===== config.mk =====
export PLATFORM = asap7
export DESIGN_NAME = countdown_ctrl_flat
export DESIGN_NICKNAME = d
export VERILOG_FILES = /design/src/rtl/countdown_ctrl_if.sv /design/src/rtl/countdown_ctrl.sv /design/src/flat_wrapper.sv
export SDC_FILE = /design/constraint.sdc
export NUM_CORES = 1
export LEC_CHECK = 0
export BUFFER_PORTS_ARGS = -buffer_cell BUFx3_ASAP7_75t_R
export CELL_PAD_IN_SITES_DETAIL_PLACEMENT = 1
export CELL_PAD_IN_SITES_GLOBAL_PLACEMENT = 1
export CORE_MARGIN = 1.2
export CORE_UTILIZATION = 47
export CORNER = BC
export DETAILED_ROUTE_END_ITERATION = 12
export PLACE_DENSITY = 0.8
export SETUP_SLACK_MARGIN = 40.0
export SYNTH_ARGS = -nofsm -noshare
export SYNTH_HDL_FRONTEND = slang
export SYNTH_SLANG_ARGS = --single-unit

===== constraint.sdc =====
# times in ps, capacitances in fF
create_clock -name clk -period 300 [get_ports clk]
set_clock_uncertainty 15 [all_clocks]
set_input_delay 15 -clock clk [delete_from_list [all_inputs] [get_ports clk]]
set_output_delay 15 -clock clk [all_outputs]
set_load 5 [all_outputs]

===== src/rtl/countdown_ctrl_if.sv =====
// rtl/countdown_ctrl_if.sv - button, switch and display-side signals of the countdown sequencer
interface countdown_ctrl_if #(
    parameter int N = 6
);
    logic         btn_sub;
    logic         btn_start;
    logic [N-1:0] data_in;
    logic [N-1:0] count;
    logic [1:0]   state;
    logic         zero_flag;
    logic         reload_pulse;

    modport master (
        output btn_sub, btn_start, data_in,
        input  count, state, zero_flag, reload_pulse
    );

    modport slave (
        input  btn_sub, btn_start, data_in,
        output count, state, zero_flag, reload_pulse
    );
endinterface


===== src/rtl/countdown_ctrl.sv =====
// rtl/countdown_ctrl.sv - debounced down-counter sequencer; optional auto-reload via CTRL_AUTORELOAD_EN
module countdown_ctrl #(
    parameter int N           = 6,
    parameter int DEB_CYCLES  = 500000,
    parameter int TICK_CYCLES = 50000000
) (
    input  logic             clk,
    input  logic             btn_rst,
    countdown_ctrl_if.slave  bus
);
    localparam int DW = $clog2(DEB_CYCLES + 1);
    localparam int TW = $clog2(TICK_CYCLES + 1);
    localparam logic [N-1:0]  CNT_ONE  = 1;
    localparam logic [DW-1:0] DEB_ONE  = 1;
    localparam logic [DW-1:0] DEB_LAST = DW'(DEB_CYCLES - 1);
    localparam logic [TW-1:0] TICK_ONE  = 1;
    localparam logic [TW-1:0] TICK_LAST = TW'(TICK_CYCLES - 1);

    typedef enum logic [1:0] {
        IDLE = 2'b00,
        MAN  = 2'b01,
        RUN  = 2'b10,
        DONE = 2'b11
    } state_t;

    // Button index 0 is btn_sub, index 1 is btn_start; buttons are active-low.
    logic [1:0]         sync1_q, sync1_d;
    logic [1:0]         sync2_q, sync2_d;
    logic [1:0]         stable_q, stable_d;
    logic [1:0]         press_q, press_d;
    logic [1:0][DW-1:0] deb_cnt_q, deb_cnt_d;

    state_t             state_q, state_d;
    logic [N-1:0]       count_q, count_d;
    logic [TW-1:0]      tick_q, tick_d;

    logic sub_p;
    logic start_p;

    // Button front end: a press pulse is raised only when a low level has been stable long enough.
    always_comb begin
        sync1_d   = {bus.btn_start, bus.btn_sub};
        sync2_d   = sync1_q;
        stable_d  = stable_q;
        press_d   = '0;
        deb_cnt_d = deb_cnt_q;
        for (int i = 0; i < 2; i++) begin
            if (sync2_q[i] != stable_q[i]) begin
                if (deb_cnt_q[i] == DEB_LAST) begin
                    stable_d[i]  = sync2_q[i];
                    deb_cnt_d[i] = '0;
                    press_d[i]   = ~sync2_q[i];
                end else begin
                    deb_cnt_d[i] = deb_cnt_q[i] + DEB_ONE;
                end
            end else begin
                deb_cnt_d[i] = '0;
            end
        end
    end

    assign sub_p   = press_q[0];
    assign start_p = press_q[1];

`ifdef CTRL_AUTORELOAD_EN
    logic reload_q, reload_d;
`endif

    // Sequencer: next state, counter and tick timer; start_p always takes priority over sub_p.
    always_comb begin
        state_d = state_q;
        count_d = count_q;
        tick_d  = tick_q;
`ifdef CTRL_AUTORELOAD_EN
        reload_d = 1'b0;
`endif
        unique case (state_q)
            IDLE: begin
                count_d = bus.data_in;
                if (start_p) begin
                    state_d = RUN;
                    tick_d  = '0;
                end else if (sub_p) begin
                    if (bus.data_in == '0) begin
                        state_d = DONE;
                        count_d = '0;
                    end else begin
                        state_d = MAN;
                        count_d = bus.data_in - CNT_ONE;
                    end
                end
            end
            MAN: begin
                if (start_p) begin
                    state_d = RUN;
                    tick_d  = '0;
                end else if (sub_p) begin
                    // A pause at zero leaves MAN holding 0; treat the next press as terminal.
                    if (count_q <= CNT_ONE) begin
                        state_d = DONE;
                        count_d = '0;
                    end else begin
                        count_d = count_q - CNT_ONE;
                    end
                end
            end
            RUN: begin
                if (start_p) begin
                    state_d = MAN;
                end else if (count_q == '0) begin
                    state_d = DONE;
                end else if (tick_q == TICK_LAST) begin
                    tick_d = '0;
                    if (count_q == CNT_ONE) begin
`ifdef CTRL_AUTORELOAD_EN
                        if (bus.data_in != '0) begin
                            count_d  = bus.data_in;
                            reload_d = 1'b1;
                        end else begin
                            state_d = DONE;
                            count_d = '0;
                        end
`else
                        state_d = DONE;
                        count_d = '0;
`endif
                    end else begin
                        count_d = count_q - CNT_ONE;
                    end
                end else begin
                    tick_d = tick_q + TICK_ONE;
                end
            end
            DONE: begin
                count_d = '0;
                if (start_p) begin
                    state_d = IDLE;
                end
            end
            default: state_d = IDLE;
        endcase
    end

    // State registers; synchronizers come out of reset at the released (high) level.
    always_ff @(posedge clk or negedge btn_rst) begin
        if (!btn_rst) begin
            sync1_q   <= 2'b11;
            sync2_q   <= 2'b11;
            stable_q  <= 2'b11;
            press_q   <= '0;
            deb_cnt_q <= '0;
            state_q   <= IDLE;
            count_q   <= '0;
            tick_q    <= '0;
        end else begin
            sync1_q   <= sync1_d;
            sync2_q   <= sync2_d;
            stable_q  <= stable_d;
            press_q   <= press_d;
            deb_cnt_q <= deb_cnt_d;
            state_q   <= state_d;
            count_q   <= count_d;
            tick_q    <= tick_d;
        end
    end

`ifdef CTRL_AUTORELOAD_EN
    // Reload strobe register, high for the single cycle after an auto-reload.
    always_ff @(posedge clk or negedge btn_rst) begin
        if (!btn_rst) begin
            reload_q <= 1'b0;
        end else begin
            reload_q <= reload_d;
        end
    end
    assign bus.reload_pulse = reload_q;
`else
    assign bus.reload_pulse = 1'b0;
`endif

    assign bus.count     = count_q;
    assign bus.state     = state_q;
    assign bus.zero_flag = (state_q == DONE);
endmodule

===== src/flat_wrapper.sv =====
// flat-port wrapper written by rule: the top's interface ports become plain ports
module countdown_ctrl_flat 
#(
    parameter int N           = 6,
    parameter int DEB_CYCLES  = 500000,
    parameter int TICK_CYCLES = 50000000
)
  (clk, btn_rst, bus_btn_sub, bus_btn_start, bus_data_in, bus_count, bus_state, bus_zero_flag, bus_reload_pulse);
  countdown_ctrl_if #(.N(N)) bus_i ();
  input  logic clk;
  input  logic btn_rst;
  input wire logic [$bits(bus_i.btn_sub)-1:0] bus_btn_sub;
  input wire logic [$bits(bus_i.btn_start)-1:0] bus_btn_start;
  input wire logic [$bits(bus_i.data_in)-1:0] bus_data_in;
  output wire logic [$bits(bus_i.count)-1:0] bus_count;
  output wire logic [$bits(bus_i.state)-1:0] bus_state;
  output wire logic [$bits(bus_i.zero_flag)-1:0] bus_zero_flag;
  output wire logic [$bits(bus_i.reload_pulse)-1:0] bus_reload_pulse;
  assign bus_i.btn_sub = bus_btn_sub;
  assign bus_i.btn_start = bus_btn_start;
  assign bus_i.data_in = bus_data_in;
  assign bus_count = bus_i.count;
  assign bus_state = bus_i.state;
  assign bus_zero_flag = bus_i.zero_flag;
  assign bus_reload_pulse = bus_i.reload_pulse;
  countdown_ctrl #(.N(N), .DEB_CYCLES(DEB_CYCLES), .TICK_CYCLES(TICK_CYCLES)) u_core (.clk(clk), .btn_rst(btn_rst), .bus(bus_i));
endmodule

[After elaboration in Yosys (flattened, before gate mapping)]
Index checks and enable logic that the tools add are counted.
Storage, ports and cells
  output and inout port bits: 10
  register bits: 80
  logic and storage cells: 85
Operators by class
  multiplexer cells: 36
  add/subtract/negate cells: 5
  reduce and logical (&&, ||, !) cells: 10
  equality and inequality tests: 21
  bitwise gates (word level): 2
  order comparisons: 1
Operator list (count)
  $mux 26: 4
  $mux 19: 4
  $mux 6: 10
  $pmux 26 s2: 1
  $add 19x1->19 const B: 2
  $eq 19x19->1 const B: 2
  $add 26x1->26 const B: 1
  $eq 26x26->1 const B: 1
  $pmux 6 s4: 1
  $mux 2: 11
  $logic_not 6->1: 2
  $sub 6x1->6 const B: 2
  $ne 3x1->1 const B: 3
  $ne 2x1->1 const B: 4
  $ne 4x1->1 const B: 2
  $pmux 2 s4: 1
  $eq 6x1->1 const B: 1
  $le 6x1->1 const B: 1
  $ne 2x2->1 const B: 3
  $reduce_and 6->1: 1
  $reduce_and 5->1: 1
  $eq 2x2->1 const B: 2
  $mux 1: 4
  $reduce_and 2->1: 2
  7 further kinds: 9

[Longest topological paths before layout]
  depth after elaboration: 6
  depth in mapped cells: 7

[Least setup slack after synthesis]
OpenSTA, ideal clock, no wires.
  path type: reg-to-reg
  start: reg u_core.deb_cnt_q[0] in the netlist's numbering
  end: reg u_core.deb_cnt_q[16] in the netlist's numbering
  clock period less this slack: 284.5 ps
  setup time: 14.7 ps
  data required time: 270.3 ps
  data arrival time: 254.9 ps
  setup slack: 15.5 ps
  stages on the path, launching flop included: 8
  cell sequence: DFFASRHQNx1 > OR5x2 > OR5x1 > BUFx3 > OR5x1 > OR2x4 > XOR2x2 > AND2x2
RTL lines
  from (decl): line countdown_ctrl.sv:31  | logic [1:0][DW-1:0] deb_cnt_q, deb_cnt_d;
  from (signal assigned): line countdown_ctrl.sv:160  | deb_cnt_q <= deb_cnt_d;

==> flow_summary.ini <==
[sta]
finalSetupViolations = 0
min_period_ps = 261.6
layout_worst_path_cycle_share_pct = 87.21
setup_tns_ps = 0
finalHoldViolations = 0
slew_headroom_pct = 42.19
fmax_mhz = 3822
worstMarginPinSlew_ps = 185.0
rsz0062_at_grt = true
timing.final.ws_setup_ps = 38.36
finalMaxSlewViolations = 0
hold_ws_ps = 4.658

[drt]
drt_first_pass_iters = 3
wl_per_cell_um = 1.836
ant_nets = 0
drc = 0
routed_wl_um = 1201
drt-vias-per-instance = 6.700
drt_iter0_markers = 118
vias = 4382

[finish]
num_antenna_cells = 0
design_area_sq_um = 75.76
drive_gt1_share_pct = 30.18
nets = 575
areaGrowthSynthToFinish_pct = 20.59
fin_cells = 654
fin_util_pct = 58.08

[cts]
cts_root_buf = BUFx4
cts_tree = built
clk_pin_slew_ps = 18
cts_buffer_depth = 2
clk-insertion-delay-late_ps = 47
numCtsBuffers = 9
clock-sinks = 80
htreeDepth = 3

[critical_path]
reg2reg_from = u_core.deb_cnt_q[3]
cp_data_arrival_time_ps = 280
crit_chain = OR5x2, OR5x1, OR5x1, OR4x2, XNOR2x1, AND2x4
cp-startpoint = u_core.deb_cnt_q[3]
cp.required_ps = 318
critical_path_class = flop to flop
cp_common_cell = OR5x1
cp-start-kind = flop
slowest_stage = OR5x2
endpoint_kind = flop
worstPathMaxFanout = 6
cp_slowest_stage_delay_ps = 47

[placement]
io_buffers = 18
dp.cells = 593
place_area_sq_um = 70.16
hpwlAfterDp_um = 828.1
gp_congestion = 0.5206
place_ws_ps = 24.51

[floorplanning]
ios = 20
die_y_um = 13.96
die-area_sq_um = 194.9
num_rows = 42
initial_utilization_pct = 48.17
dieWidth_um = 13.96
core_sq_um = 130.4

[logic_synthesis]
ys_warn_count = 1
netlist_instances = 417
ys_types = 37
synth_top_cell_by_area = DFFASRHQNx1
synth_area_per_cell_sq_um = 0.1507
synth_area_leaders = DFFASRHQNx1 48%, AND3x1 6.1%, NAND2x1 6.0%
netlist.area_leader.share_pct = 48.27
syn-cell-area_sq_um = 62.83
yosysSeqAreaShare_pct = 48.27
synth_seq_cells = 80

[worst_hold_path]
min_path_type = input pin to flop
min_from = bus_data_in[4]

[grt]
grt_max_degree = 55
grt_pass1_wl_um = 2021
grt_pass1_vias = 4286
grt_util_all_layers_pct = 7.915
grt_overflow = 0

[pwr]
power_leakage_nw = 38.69
power.density_nw_per_um2 = 7884
totalPowerFinal_uw = 597.3
ir_drop_uv = 2877

[flow_run]
maxCapViolations = 0

[run_status]
status = complete, no violations
final timing paths:
| check | end | slack [ps] | cells after the start |
|---|---|---|---|
| max in group asynchronous | u_core.deb_cnt_q[31] | 185 | 6 |
| min | u_core.bus.count[4] | 5 | 6 |
| min reg2reg | u_core.sync2_q[1] | 17 | 1 |
| max | u_core.deb_cnt_q[18] | 38 | 6 |
| max reg2reg | u_core.deb_cnt_q[18] | 38 | 6 |
| min in group asynchronous | u_core.stable_q[0] | 13 | 6 |
critical path, delay by kind of cell, from the launching register on:
family / cells / cell delay (ps)
xor gates and xnor gates: 1 / 11
DFF: 1 / 44
and+or+nand+nor: 5 / 176
sequential cells by signal, indices dropped and copies added (netlist names):
signal,flops
u_core.deb_cnt_q,38
u_core.tick_q,26
u_core.bus.count,6
u_core.bus.state,2
u_core.press_q,2
u_core.stable_q,2
u_core.sync1_q,2
u_core.sync2_q,2
report_power, final:
group | switching (mW) | internal (mW) | leakage [nW]
logic | 0.0380 | 0.0265 | 28.9
clock network | 0.135 | 0.156 | 1.58
registers | 0.00433 | 0.237 | 8.19
total | 0.177 | 0.420 | 38.7
cell usage in the layout, fill, tap and decap left out, types with 18 or more instances in the layout:
cell / n
AND3x1: 44
INVx1: 27
DFFASRHQNx1: 80
BUFx2: 29
OR3x1: 30
AND2x2: 24
TIEHIx1: 80
XOR2x2: 18
BUFx3: 42
NAND2x1: 43
routing by layer:
metal | up-vias | GRT usage, % | wire (um)
M1 | 1678 | - | -
M2 | 2496 | 17.54 | 442
M3 | 179 | 16.93 | 650
M4 | 27 | 1.526 | 74
M5 | 2 | 2.488 | 33
M6 | 0 | 0 | 0
M7 | - | 0 | 0
cell families after synthesis:
family / count (synthesis) / share of synthesized area (%)
other: 2 / 0.1392
flip-flops: 80 / 48.27
XOR/XNOR: 23 / 5.895
AO/OA/AOI/OAI: 56 / 10.14
buffers and inverters: 39 / 3.295
AND/OR/NAND/NOR: 217 / 32.26
timing repair:
action	in CTS	in global routing
endpoints found under the hold margin	68	0
setup buffers	11	7
pin swaps	3	5
endpoints found under the setup margin	12	6
gates resized for setup	2	0
hold buffers	27	0
cells in the mapped netlist:
cell and number:
NAND3x1 1, OR3x1 30, OR4x2 1, OA21x2 7, TIEHIx1 1, OA31x2 1, OR2x4 2, AO21x1 15
XNOR2x2 4, XOR2x2 18, AND4x1 8, OA211x2 6, AOI22x1 1, AOI211x1 2, AND2x2 24, OR5x2 1
OR2x2 15, OR4x1 18, XNOR2x1 1, TIELOx1 1, NOR2x1 12, AND2x4 1, NOR3x1 2, AND5x1 1
AND3x1 44, OR5x1 10, AO221x1 3, INVx1 27, BUFx3 1, OAI21x1 13, NAND2x1 43, OR3x4 4
AO22x1 3, AOI21x1 2, DFFASRHQNx1 80, BUFx2 11, AO32x1 3
area by class of cell:
type / instances / area [sq um]
clock buffer: 15 / 1.881
clock inverter: 1 / 0.07290
fill: 933 / 54.68
inverter: 27 / 1.181
multi-input combinational: 296 / 30.52
sequential: 80 / 30.33
tap: 84 / 2.449
tie: 81 / 3.543
timing repair buffer: 70 / 5.788
No activity file was read; power rests on OpenSTA's default activity.
